===== config.mk =====
export PLATFORM = ihp-sg13g2
export DESIGN_NAME = rv32_pipeline_controller
export DESIGN_NICKNAME = d
export VERILOG_FILES = /design/src/rtl/rv32_pipeline_controller.sv
export SDC_FILE = /design/constraint.sdc
export NUM_CORES = 1
export LEC_CHECK = 0
export BUFFER_PORTS_ARGS = -buffer_cell sg13g2_buf_4
export CORE_UTILIZATION = 48
export DETAILED_ROUTE_END_ITERATION = 8
export PLACE_DENSITY = 0.8
export SLEW_MARGIN = 20
export SYNTH_ARGS = -nofsm -noshare
export SYNTH_HDL_FRONTEND = slang
export SYNTH_SLANG_ARGS = --single-unit

===== constraint.sdc =====
create_clock -name clk -period 0.9 [get_ports clk]
set_input_delay 0.09 -clock clk [delete_from_list [all_inputs] [get_ports clk]]
set_output_delay 0.09 -clock clk [all_outputs]
set_load 0.005 [all_outputs]

===== src/rtl/rv32_pipeline_controller.sv =====
// rv32_pipeline_controller: central stall/flush/halt sequencer for the 5-stage rv32 core.
//   in : clk, resetn (sync, active-low), decode_stall, exec_branch_taken,
//        exec_branch_target[31:0], dmem_ready, halt_req (level), resume_req (pulse)
//   out: fetch/decode/exec/mem_stop, decode_set_nop, decode_set_nop_pc[31:0],
//        fetch_redirect, fetch_redirect_pc[31:0], halted,
//        perf_stall_cnt[31:0], perf_flush_cnt[31:0]
// Optional perf counters: define RV32_PIPE_PERF_CNT_EN (otherwise both read 0).
module rv32_pipeline_controller #(
  parameter int unsigned FLUSH_CYCLES = 1,
  parameter int unsigned DRAIN_CYCLES = 3
) (
  input  logic        clk,
  input  logic        resetn,
  input  logic        decode_stall,
  input  logic        exec_branch_taken,
  input  logic [31:0] exec_branch_target,
  input  logic        dmem_ready,
  input  logic        halt_req,
  input  logic        resume_req,
  output logic        fetch_stop,
  output logic        decode_stop,
  output logic        exec_stop,
  output logic        mem_stop,
  output logic        decode_set_nop,
  output logic [31:0] decode_set_nop_pc,
  output logic        fetch_redirect,
  output logic [31:0] fetch_redirect_pc,
  output logic        halted,
  output logic [31:0] perf_stall_cnt,
  output logic [31:0] perf_flush_cnt
);

  typedef enum logic [1:0] {RUN, FLUSH, HALTING, HALTED} state_e;

  localparam logic [3:0] FLUSH_INIT = 4'(FLUSH_CYCLES - 1);
  localparam logic [3:0] DRAIN_INIT = 4'(DRAIN_CYCLES);

  state_e      state_q, state_d;
  logic [3:0]  cnt_q, cnt_d;
  logic        pending_q, pending_d;
  logic [31:0] saved_pc_q, saved_pc_d;

  always_comb begin
    state_d           = state_q;
    cnt_d             = cnt_q;
    pending_d         = pending_q;
    saved_pc_d        = saved_pc_q;
    fetch_stop        = 1'b0;
    decode_stop       = 1'b0;
    exec_stop         = 1'b0;
    mem_stop          = 1'b0;
    decode_set_nop    = 1'b0;
    decode_set_nop_pc = '0;
    fetch_redirect    = 1'b0;
    fetch_redirect_pc = '0;
    halted            = 1'b0;

    if (state_q != HALTED && !dmem_ready) begin
      // Global freeze: exec re-presents any event next cycle.
      fetch_stop  = 1'b1;
      decode_stop = 1'b1;
      exec_stop   = 1'b1;
      mem_stop    = 1'b1;
    end else begin
      case (state_q)
        RUN: begin
          if (pending_q) begin
            fetch_redirect    = 1'b1;
            fetch_redirect_pc = saved_pc_q;
            pending_d         = 1'b0;
          end
          if (exec_branch_taken) begin
            fetch_redirect    = 1'b1;
            fetch_redirect_pc = exec_branch_target;
            decode_set_nop    = 1'b1;
            decode_set_nop_pc = exec_branch_target;
            saved_pc_d        = exec_branch_target;
            if (FLUSH_CYCLES > 1) begin
              state_d = FLUSH;
              cnt_d   = FLUSH_INIT;
            end
          end else if (halt_req) begin
            state_d = HALTING;
            cnt_d   = DRAIN_INIT;
          end else if (decode_stall) begin
            // Decode inserts its own bubble, so only fetch is held.
            fetch_stop = 1'b1;
          end
        end
        FLUSH: begin
          decode_set_nop    = 1'b1;
          decode_set_nop_pc = saved_pc_q;
          if (cnt_q <= 4'd1) begin
            state_d = RUN;
            cnt_d   = '0;
          end else begin
            cnt_d = cnt_q - 4'd1;
          end
        end
        HALTING: begin
          fetch_stop        = 1'b1;
          decode_set_nop    = 1'b1;
          decode_set_nop_pc = saved_pc_q;
          // A branch resolved while draining is replayed as a redirect on resume.
          if (exec_branch_taken) begin
            saved_pc_d = exec_branch_target;
            pending_d  = 1'b1;
          end
          if (cnt_q <= 4'd1) begin
            state_d = HALTED;
            cnt_d   = '0;
          end else begin
            cnt_d = cnt_q - 4'd1;
          end
        end
        HALTED: begin
          fetch_stop  = 1'b1;
          decode_stop = 1'b1;
          exec_stop   = 1'b1;
          mem_stop    = 1'b1;
          halted      = 1'b1;
          if (resume_req) state_d = RUN;
        end
        default: state_d = RUN;
      endcase
    end
  end

  always_ff @(posedge clk) begin
    if (!resetn) begin
      state_q    <= RUN;
      cnt_q      <= '0;
      pending_q  <= 1'b0;
      saved_pc_q <= '0;
    end else begin
      state_q    <= state_d;
      cnt_q      <= cnt_d;
      pending_q  <= pending_d;
      saved_pc_q <= saved_pc_d;
    end
  end

`ifdef RV32_PIPE_PERF_CNT_EN
  logic        stall_evt, flush_evt;
  logic [31:0] perf_stall_q, perf_stall_d;
  logic [31:0] perf_flush_q, perf_flush_d;

  assign stall_evt = (state_q != HALTED && !dmem_ready) ||
                     (state_q == RUN && dmem_ready && !exec_branch_taken &&
                      !halt_req && decode_stall);
  assign flush_evt = (state_q == RUN) && dmem_ready && exec_branch_taken;

  assign perf_stall_d = stall_evt ? perf_stall_q + 32'd1 : perf_stall_q;
  assign perf_flush_d = flush_evt ? perf_flush_q + 32'd1 : perf_flush_q;

  always_ff @(posedge clk) begin
    if (!resetn) begin
      perf_stall_q <= '0;
      perf_flush_q <= '0;
    end else begin
      perf_stall_q <= perf_stall_d;
      perf_flush_q <= perf_flush_d;
    end
  end

  assign perf_stall_cnt = perf_stall_q;
  assign perf_flush_cnt = perf_flush_q;
`else
  assign perf_stall_cnt = '0;
  assign perf_flush_cnt = '0;
`endif

endmodule


* After elaboration in Yosys (flattened, before gate mapping)
Cells that the tools add are included.
** Storage, ports and cells
- Flip-flop bits (word level) :: 39
- Bits in latches :: 0
- Bits in writable memories :: 0
- Memory bits (read-only) :: 0
- Bits of input ports :: 39
- Logic and storage cells :: 63
- Memories :: 0
** Operators by class
- $add $sub $neg :: 1
- Multipliers :: 0
- Divide/modulo/power cells :: 0
- Order comparisons :: 1
- Equal/unequal tests :: 10
- Shifts and indexed selects :: 0
- Mux-type cells :: 34
- Bitwise operators :: 1
- Reduce and logical (&&, ||, !) cells :: 12
** Operators with widths (number)
- 32-bit two-way mux :: 6
- 32-bit case mux with 2 select lines :: 1
- 1-bit two-way mux :: 14
- 2-bit inequality test (second input constant) :: 7
- 4-bit two-way mux :: 3
- 2-bit two-way mux :: 5
- 2-bit case mux with 4 select lines :: 1
- 4-bit case mux with 2 select lines :: 1
- 1-bit case mux with 2 select lines :: 3
- 3-bit AND reduction :: 2
- 6-bit AND reduction :: 1
- 2-bit OR reduction :: 3
- 2-bit equality test (second input constant) :: 2
- 4-bit by 1-bit less-or-equal comparator with 1-bit output (second input constant) :: 1
- 4-bit AND reduction :: 1
- 2-bit nonzero test :: 2
- 4-bit by 1-bit subtractor with 4-bit output (second input constant) :: 1
- 2-bit by 1-bit equality test with 1-bit output (second input constant) :: 1
- 2-bit logical NOT :: 1
- 1-bit logical AND :: 1
- 1-bit logical NOT :: 1
- 1-bit NOT :: 1

* Longest topological paths before layout
Gate-level depths: netlist of the first run.
- Depth after elaboration :: 5
- Depth in mapped cells :: 7
- Mapped depth without buffers :: 4

* Least setup slack after synthesis of the first run
No wires, ideal clock.
- Path type :: register to register
- From :: reg state_q[1]
- To :: reg cnt_q[2]
- Setup time :: 0.128 ns
- Arrival :: 0.736 ns
- Required time :: 0.772 ns
- Path slack :: 0.036 ns
- Stages on the path, launching flop included :: 8
- Cells stage by stage :: dfrbpq_1 -> buf_4 -> xor2_1 -> and2_1 -> buf_2 -> buf_2 -> o21ai_1 -> o21ai_1
** Between the ends
- Word-level cells in the longest chain between the ends :: 4
** RTL lines
- start: declaration :: line 38 : state_e state_q, state_d;
- start signal: assignment :: line 136 : state_q <= state_d;
- 2-bit equality test (tied with other cells) :: line 65 : case (state_q)
- 2-bit OR reduction (no source line) / 1-bit logical AND (equally long branches)
- 2-bit nonzero test (no source line) / 1-bit NOT (equally long branches)
- 4-bit AND reduction (no source line)
- end signal: assignment :: line 137 : cnt_q <= cnt_d;
- end: declaration :: line 39 : logic [3:0] cnt_q, cnt_d;
Parallel ways exist; a longest one is shown, timed or not.
A chain may end at the register's enable or synchronous reset.

* Worst setup path after layout of the first run
- From :: reg state_q[0]
- To :: out fetch_redirect_pc[14]
** Between the ends
- Word-level cells in the longest chain between the ends :: 3
** RTL lines
- 2-bit logical NOT / 2-bit inequality test (equally long branches) :: line 65, 58
- 32-bit two-way mux / 1-bit logical AND (equally long branches) :: line 65, 58
- 32-bit two-way mux * :: line 58 : if (state_q != HALTED && !dmem_ready) begin
- end: declaration :: line 27 : output logic [31:0] fetch_redirect_pc,
Mark *: on every way between the ends. The rest lies on a longest branch, timed or not.

==> run summary, run 1 <==
most used cell, CP: buf_8
gr usage total: 10.3%
clock period minus worst slack: 1230 ps
total global routing overflow: 0
TritonCTS clock tree: done
Clock transition at path regs: 40 ps
Final Util: 79.7%
Netlist cell types: 26
worst skew pair latency: 220 ps
max-fanout violation count: 0
ANT nets after route: 0
Vias: 3310
fill count: 433
synthesized flop and latch total: 39
die height: 139 µm
final non-filler cell total: 633
Max VDD drop: 10.6 mV
R2R cell count: 7
sequential fraction of the synthesis area: 36.8%
internal reg-to-reg setup slack: -110 ps
Hold-fix buffers, CTS: 0
fmax: 812 MHz
dpl ws: -276 ps
residual DRC count: 0
final hold vios: 0
worst slew pin tran: 220 ps
CTS sink cnt: 39
Worst Hold Path Cells: 3
status: finished with violations
initial detailed-routing violation count: 289
Die W: 139 µm
final worst slack: -331 ps
Crit-path slowest cell: dfrbpq_2
DR pass1 iterations: 4
Inst Count DP: 606
largest net degree at the start of global routing: 9
worst hold path endpoint: saved_pc_q[15]
Clock Tree Root: buf_4
worst-path fanout max: 8
CP Capture Type: output port
CP peak stage delay: 210 ps
Final Skew: 3.05 ps
Power Total: 0.00439 W
Final HPWL DP: 11700 µm
well tap count: 0
Vias/cell: 5.23
Final setup viols: 84
Setup Crit Path Kind: reg2out
RSZ-0062 raised after global routing: yes
Post-Syn Area: 0.00519 mm²
ratio of cells with drive above 1 in the final layout: 28.6%
max-cap violations: 0
n_diodes: 0
layout overhead on the synthesized area: 62.4%
crit-path cells: or2_1 -> nor2_2 -> buf_8 -> buf_2 -> buf_8 -> a22oi_1 -> inv_1 -> buf_8
slew margin rel.: 91.2%
clk buf depth: 2
Worst Path Required: 810 ps
failing checks: negative setup slack
worst path arrival time: 1140 ps
final wirelength: 14900 µm
Die Area: 0.0193 mm²
worst hold path type: in2reg
initial antenna violation count: 0
min-delay src: exec_branch_target[15]
Lkg Pwr: 226 nW
Cell Area, Placed: 0.00751 mm²
PD cells: 521 mW/mm²
vias in the first global route: 3228
R2R Path End: cnt_q[1]
sequential cell area: 0.00191 mm²
Slew Viols, Final: 0
Avg Inst Size Synth: 12.1 µm²
initial core utilization: 49.1%
routed len/inst: 23.5 µm
FP Rows: 27
Num CTS Buffers: 9
IO Pins: 174
CTS H-tree lvls: 3
final instance area: 0.00844 mm²
core area: 0.0106 mm²
post-layout net count: 673
final worst path period share: 137%
gpl congestion: 0.548
synth warn: 1
startpoint types: flop
area of the multi-input gates: 0.00212 mm²
Post-Syn Instances: 429
RR Startpoint: state_q[0]
first-pass GRT wire length: 22500 µm
IO buf count: 109
final cells by class:
type,instances,share of cell area [%]
Clock inverter,1,0.0645
Inverter,68,4.50
Timing Repair Buffer,192,37.2
Multi-Input combinational cell,221,25.2
Tie cell,103,8.86
Clock buffer,9,1.55
Sequential cell,39,22.7
cell usage in the layout, fill, tap and decap left out, types with 5 or more instances in the layout:
| cell type | netlist | final |
|---|---|---|
| nor2b_1 | 7 | 6 |
| nand2_1 | 38 | 37 |
| inv_1 | 68 | 64 |
| buf_2 | 15 | 10 |
| buf_16 | 0 | 9 |
| dfrbpq_1 | 39 | 37 |
| nand3_1 | 7 | 7 |
| buf_4 | 3 | 98 |
| inv_2 | 0 | 5 |
| buf_1 | 78 | 39 |
| and2_1 | 7 | 5 |
| buf_8 | 3 | 45 |
| tielo | 1 | 64 |
| tiehi | 1 | 39 |
| o21ai_1 | 41 | 41 |
| a21oi_1 | 34 | 34 |
| a22oi_1 | 64 | 64 |
worst max-delay path by stage:
stage	startpoint	end	slack (ps)
finish	state_q[0]	fetch_redirect_pc[14]	-330
global route	state_q[1]	decode_set_nop_pc[22]	-420
CTS	state_q[1]	decode_set_nop_pc[9]	-310
detailed placement	state_q[1]	decode_set_nop_pc[15]	-280
global placement	state_q[1]	fetch_redirect_pc[25]	-170
floorplan	state_q[1]	cnt_q[2]	40
logic make-up (layout without fill, tap and decap cells):
group / Yosys count / in the layout / share of synthesized area [%]
flops: 39 / 39 / 36.8
xor+xnor: 1 / 1 / 0.280
simple gates: 76 / 76 / 12.0
other cells: 2 / 103 / 0.280
compound gates: 144 / 144 / 27.8
buf+inv: 167 / 270 / 22.9
flip-flops by register name, summed over array words and instances (netlist names):
signal	count
cnt_q	4
saved_pc_q	32
pending_q	1
state_q	2
per-stage QoR:
step                setup TNS [ps]  hold WS (ps)
floorplan                        0           176
global placement            -10470           267
detailed placement          -12790           270
CTS                         -18900          27.8
global route                -26800          19.7
finish                      -19800          37.5
where the power goes:
| part | internal (W) | switching, W | total (W) |
|---|---|---|---|
| Clock | 0.000370 | 0.000395 | 0.000765 |
| Combinational | 0.000641 | 0.000492 | 0.00113 |
| Sequential | 0.00245 | 0.0000488 | 0.00249 |
| Total | 0.00346 | 0.000936 | 0.00439 |
critical path, delay by kind of cell (launching register included):
kind / cells / cell delay [ps]
buf+inv: 5 / 420
simple gates: 2 / 220
compound gates: 1 / 70
flops: 1 / 210
cell usage after synthesis (all sizes together):
cell | number | area share (%)
a21o | 1 | 0.24
a21oi | 34 | 5.9
a221oi | 4 | 1.1
a22oi | 64 | 13
and2 | 7 | 1.2
and3 | 1 | 0.24
buf | 99 | 16
dfrbpq | 39 | 37
inv | 68 | 7.1
nand2 | 39 | 5.5
nand2b | 1 | 0.17
nand3 | 7 | 1.2
nor2 | 6 | 0.91
nor2b | 7 | 1.2
nor3 | 3 | 0.52
nor4 | 1 | 0.21
o21ai | 41 | 7.2
or2 | 4 | 0.70
tiehi | 1 | 0.14
tielo | 1 | 0.14
xor2 | 1 | 0.28
per-layer routing:
layer	track usage, %	vias to the layer above	routed length [µm]
Metal4	0.579	0	539
Metal2	28.8	1517	8670
Metal5	0	-	0
Metal3	13.7	91	5670
Metal1	-	1702	-
timing repair:
action,in CTS,in global routing
resized for setup,60,24
setup endpoints to repair,101,103
pin swaps,31,41
setup buffers,18,8
gates cloned,0,0
Power figures use the tool's default switching activity.
==> inputs of run 2 (changes only) <==
Settings changed: ABC_AREA set to 1, CORE_UTILIZATION 48 to 47, PLACE_DENSITY 0.8 to 0.82.
==> run 2 against run 1 <==
  * The run still ends with negative setup slack unresolved
  * Synthesized area fell by 4.2%
  * Sequential share of layout area shrank 1.7 points
  * Register-to-register slack worse by 280 ps
  * Critical path depth shrank 1
  * Cell area rose by 8.0%
  * Non-clock buffer count is 6 higher
  * Clock power rose by 8.4%
  * Combinational power increased by 65%
==> run summary, run 2 <==
area leader, netlist: dfrbpq_1
Max VDD drop: 4.83 mV
CP Capture Type: output port
failing checks: negative setup slack
slew margin rel.: 89.1%
Num CTS Buffers: 9
ranking of synthesized cells by area: dfrbpq_1, nand2_1, o21ai_1
Post-Syn Instances: 414
IO Pins: 174
switching share of power: 26.2%
Final HPWL DP: 11600 µm
max reg flops: 32
PD cells: 573 mW/mm²
synthesized flop and latch total: 39
gpl congestion: 0.562
Final Skew: 7.86 ps
Metal2 WL: 10900 µm
worst path arrival time: 1330 ps
Final setup viols: 109
Highest Signal Layer: Metal5
worst hold path type: in2reg
routed len/inst: 31.6 µm
initial antenna violation count: 0
setup tns final: -35330 ps
initial core utilization: 49.5%
commonest non-fill, non-tap cells in the layout: buf_4, nand2_2, tielo, o21ai_1, tiehi
n_diodes: 0
vias in the first global route: 3195
Setup Crit Path Kind: reg2out
final wirelength: 20100 µm
Vias: 3660
status: finished with violations
sequential fraction of the synthesis area: 38.4%
Die Area: 0.0190 mm²
fmax: 703 MHz
residual DRC count: 0
Slew Viols, Final: 0
worst hold slack: 28.7 ps
Comb power frac: 35.6%
initial detailed-routing violation count: 439
Vias/cell: 5.75
Post-synth top cells: nand2_1, buf_1, o21ai_1
Clock Tree Root: buf_4
Netlist cell types: 25
Lkg Pwr: 184 nW
worst skew pair latency: 230 ps
Power Total: 0.00522 W
Reg power frac: 48.5%
post-layout net count: 676
Post-Syn Area: 0.00498 mm²
ratio of cells with drive above 1 in the final layout: 50.2%
total global routing overflow: 0
IO buf count: 109
Biggest register: saved_pc_q
RSZ-0062 raised after global routing: yes
clk buf depth: 2
ANT nets after route: 0
layout overhead on the synthesized area: 82.9%
largest net degree at the start of global routing: 9
Top Registers: saved_pc_q (32), cnt_q (4), state_q (2)
DR WL Metal3: 7020 µm
Die W: 138 µm
commonest non-fill, non-tap cell in the layout: buf_4
dpl ws: -137 ps
worst-path fanout max: 8
post-synth top area share: 38.4%
Avg Inst Size Synth: 12.0 µm²
DR pass1 iterations: 5
TritonCTS clock tree: done
first-pass GRT wire length: 22800 µm
Top FF cell, synth: dfrbpq_1
FP Rows: 26
synth warn: 1
routed wl Metal4: 2180 µm
Hold-fix buffers, CTS: 0
Pint: 0.00385 W
P_sw: 0.00137 W
die height: 138 µm
CTS H-tree lvls: 3
gr usage total: 10.6%
max-cap violations: 0
clock period minus worst slack: 1420 ps
final worst slack: -523 ps
CTS sink cnt: 39
clock share of power: 15.9%
startpoint types: flop
worst slew pin tran: 273 ps
final worst path period share: 158%
final hold vios: 0
max-fanout violation count: 0
well tap count: 0
most common cell in the synthesized netlist: nand2_1
Worst Path Required: 810 ps
core area: 0.0100 mm²
Clock transition at path regs: 50 ps
## run 2: critical path, cell delays in order, from the launching register on
cell and delay [ps]:
dfrbpq_2 210, nor2_2 120, nand4_1 150, buf_2 140
buf_4 110, buf_8 90, o21ai_1 140, buf_4 140
## run 2: final cells by class
type	count	area, µm²
Timing Repair Buffer	198	3450
Multi-Input combinational cell	245	2590
Sequential cell	39	1910
Fill cell	246	942
Tie cell	103	748
Inverter	41	274
Clock buffer	9	131
Clock inverter	1	5.44
## run 2: metal layers
metal | global-route usage (%) | vias to the layer above
Metal1 | - | 1631
Metal2 | 30.5 | 1734
Metal3 | 13.8 | 289
Metal4 | 0.291 | 6
Metal5 | 0 | -
## run 2: per-stage QoR
step                      cell area [µm²]  utilization, %  std cells
final                                9110            90.6        636
after CTS                            8090            80.5        632
after global routing                 9110            90.6        636
after floorplan                      5720               -        515
after global placement               7300            72.6        602
after detailed placement             7300            72.6        602
## run 2: what timing repair did
item,CTS,global route
pin swaps,18,44
setup endpoints to repair,109,110
setup buffers,25,14
gates resized for setup,85,143
## run 2: kinds of logic after synthesis
group	Yosys count	share of synthesized area (%)
XOR/XNOR	3	0.875
buffers and inverters	128	19.2
flip-flops	39	38.4
AND/OR/NAND/NOR	135	21.6
other	2	0.292
AO/OA/AOI/OAI	107	19.6
## run 2: path summary, 6_finish.rpt
check	slack (ps)	to	start	cells past startpoint
setup / recovery	-520	fetch_redirect_pc[22]	state_q[0]	7
hold / removal	30	saved_pc_q[27]	exec_branch_target[27]	3
setup reg to reg	-390	state_q[0]	state_q[0]	11
hold reg to reg	300	cnt_q[3]	cnt_q[3]	2
## run 2: power groups by stage
stage	sequential (W)	combinational [W]	clock, W
after global routing	0.00254	0.00196	0.000904
after floorplan	0.00253	0.000533	0
after global placement	0.00254	0.00103	0
after CTS	0.00251	0.00136	0.000793
after detailed placement	0.00254	0.00107	0
final	0.00253	0.00186	0.000829
==> inputs of run 3 (changes only) <==
Settings changed: SETUP_SLACK_MARGIN set to 0.02.
==> run 3 against run 2 <==
  * The run still ends with negative setup slack unresolved
  * Sequential cell count unchanged
  * Cell area down 10%
  * Sequential share of layout area up 2.4 points
  * Core utilization down 9.4 points
  * Hold slack better by 5.1 ps
  * Count of clock-buffer cells in the layout unchanged
  * Non-clock buffer count down 13
  * Via count down 9.5%
  * Combinational power down 25%
  * Routed wire length down 20%
  * Sequential power about the same
  * Largest cell class unchanged
==> run summary, run 3 (synthesized netlist as in run 2, its figures left out) <==
Lkg Pwr: 203 nW
ANT nets after route: 0
worst-path fanout max: 6
final hold vios: 0
DR pass1 iterations: 5
post-layout net count: 663
Vias/cell: 5.32
commonest non-fill, non-tap cells in the layout: buf_4, tielo, o21ai_1, nand2_2, nand2_1
ratio of cells with drive above 1 in the final layout: 39.6%
failing checks: negative setup slack
gr usage total: 10.4%
initial detailed-routing violation count: 345
Clock Tree Root: buf_4
worst slew pin tran: 217 ps
Reg power frac: 53.9%
TritonCTS clock tree: done
core area: 0.0100 mm²
Max VDD drop: 9.69 mV
vias in the first global route: 3148
Final Util: 81.2%
Hold-fix buffers, CTS: 0
CP Capture Type: output port
Final Skew: 9.74 ps
Die Area: 0.0190 mm²
Power Total: 0.00468 W
Num CTS Buffers: 9
total global routing overflow: 0
first-pass GRT wire length: 22200 µm
well tap count: 0
IO buf count: 109
Final setup viols: 106
commonest non-fill, non-tap cell in the layout: buf_4
worst path arrival time: 1270 ps
Slew Viols, Final: 0
n_diodes: 0
clock share of power: 16.4%
CTS H-tree lvls: 3
residual DRC count: 0
Setup Crit Path Kind: reg2out
final worst slack: -460 ps
gpl congestion: 0.562
Clock transition at path regs: 50 ps
final worst path period share: 151%
clock period minus worst slack: 1360 ps
worst skew pair latency: 230 ps
fmax: 735 MHz
routed len/inst: 25.8 µm
layout overhead on the synthesized area: 64.0%
clk buf depth: 2
dpl ws: -149 ps
max-fanout violation count: 0
largest net degree at the start of global routing: 9
FP Rows: 26
slew margin rel.: 91.4%
initial core utilization: 49.5%
Final HPWL DP: 11400 µm
max reg flops: 32
Top Registers: saved_pc_q (32), cnt_q (4), state_q (2)
worst hold path type: in2reg
switching share of power: 23.9%
initial antenna violation count: 0
PD cells: 574 mW/mm²
IO Pins: 174
RSZ-0062 raised after global routing: yes
final wirelength: 16100 µm
status: finished with violations
Die W: 138 µm
Biggest register: saved_pc_q
Comb power frac: 29.6%
P_sw: 0.00112 W
die height: 138 µm
startpoint types: flop
Pint: 0.00357 W
fill count: 383
Vias: 3312
worst hold slack: 33.8 ps
Worst Path Required: 810 ps
max-cap violations: 0
CTS sink cnt: 39
run 3: changes by cell type in the layout (fill, tap and decap cells not counted), sizes merged:
| cell | before | now |
|---|---|---|
| buf | 207 | 194 |
run 3: routing by layer:
metal	GRT usage (%)	up-vias	wire, µm
Metal1	-	1602	-
Metal2	28.9	1533	8730
Metal3	14.1	175	6200
Metal4	0.607	2	1150
Metal5	0	-	9
run 3: timing repair:
item	in CTS	in global routing
setup buffers	16	9
resized for setup	82	37
endpoints found under the setup margin	105	110
pin swaps	7	21
run 3: stage by stage:
stage	std cells	setup TNS [ps]	instance area (µm²)
global placement	591	-2930	7130
CTS	616	-20690	7900
finish	623	-34760	8160
floorplan	515	0	5740
global route	623	-42730	8160
detailed placement	591	-8010	7130
run 3: area by class of cell:
class                   count  area [µm²]  share of cell area, %
clock buffers               9         131                   1.60
tie cells                 103         748                   9.16
flip-flops and latches     39        1910                   23.4
clock inverters             1        5.44                 0.0667
multi-input cells         245        2340                   28.7
repair buffers            185        2780                   34.1
inverters                  41         243                   2.98
run 3: path summary, 6_finish.rpt:
| check | start | to | slack [ps] | depth (start not counted) |
|---|---|---|---|---|
| setup / recovery | state_q[0] | fetch_redirect_pc[4] | -460 | 7 |
| hold / removal | exec_branch_target[17] | saved_pc_q[17] | 30 | 3 |
| setup reg to reg | state_q[0] | saved_pc_q[27] | -290 | 10 |
| hold reg to reg | cnt_q[3] | cnt_q[3] | 290 | 2 |
run 3: power by group through the flow:
stage                     logic [W]  clock network [W]  registers [W]
final                       0.00139           0.000769        0.00253
after detailed placement    0.00102                  0        0.00254
after CTS                   0.00123           0.000758        0.00252
after global routing        0.00149           0.000842        0.00253
after global placement     0.000992                  0        0.00254
after floorplan            0.000541                  0        0.00253
run 3: worst max-delay path: stages (launching register included):
cell and delay (ps):
dfrbpq_2 210, nor2_2 90, nand4_1 190, buf_2 140, buf_8 90, buf_4 80
o21ai_1 110, buf_4 130
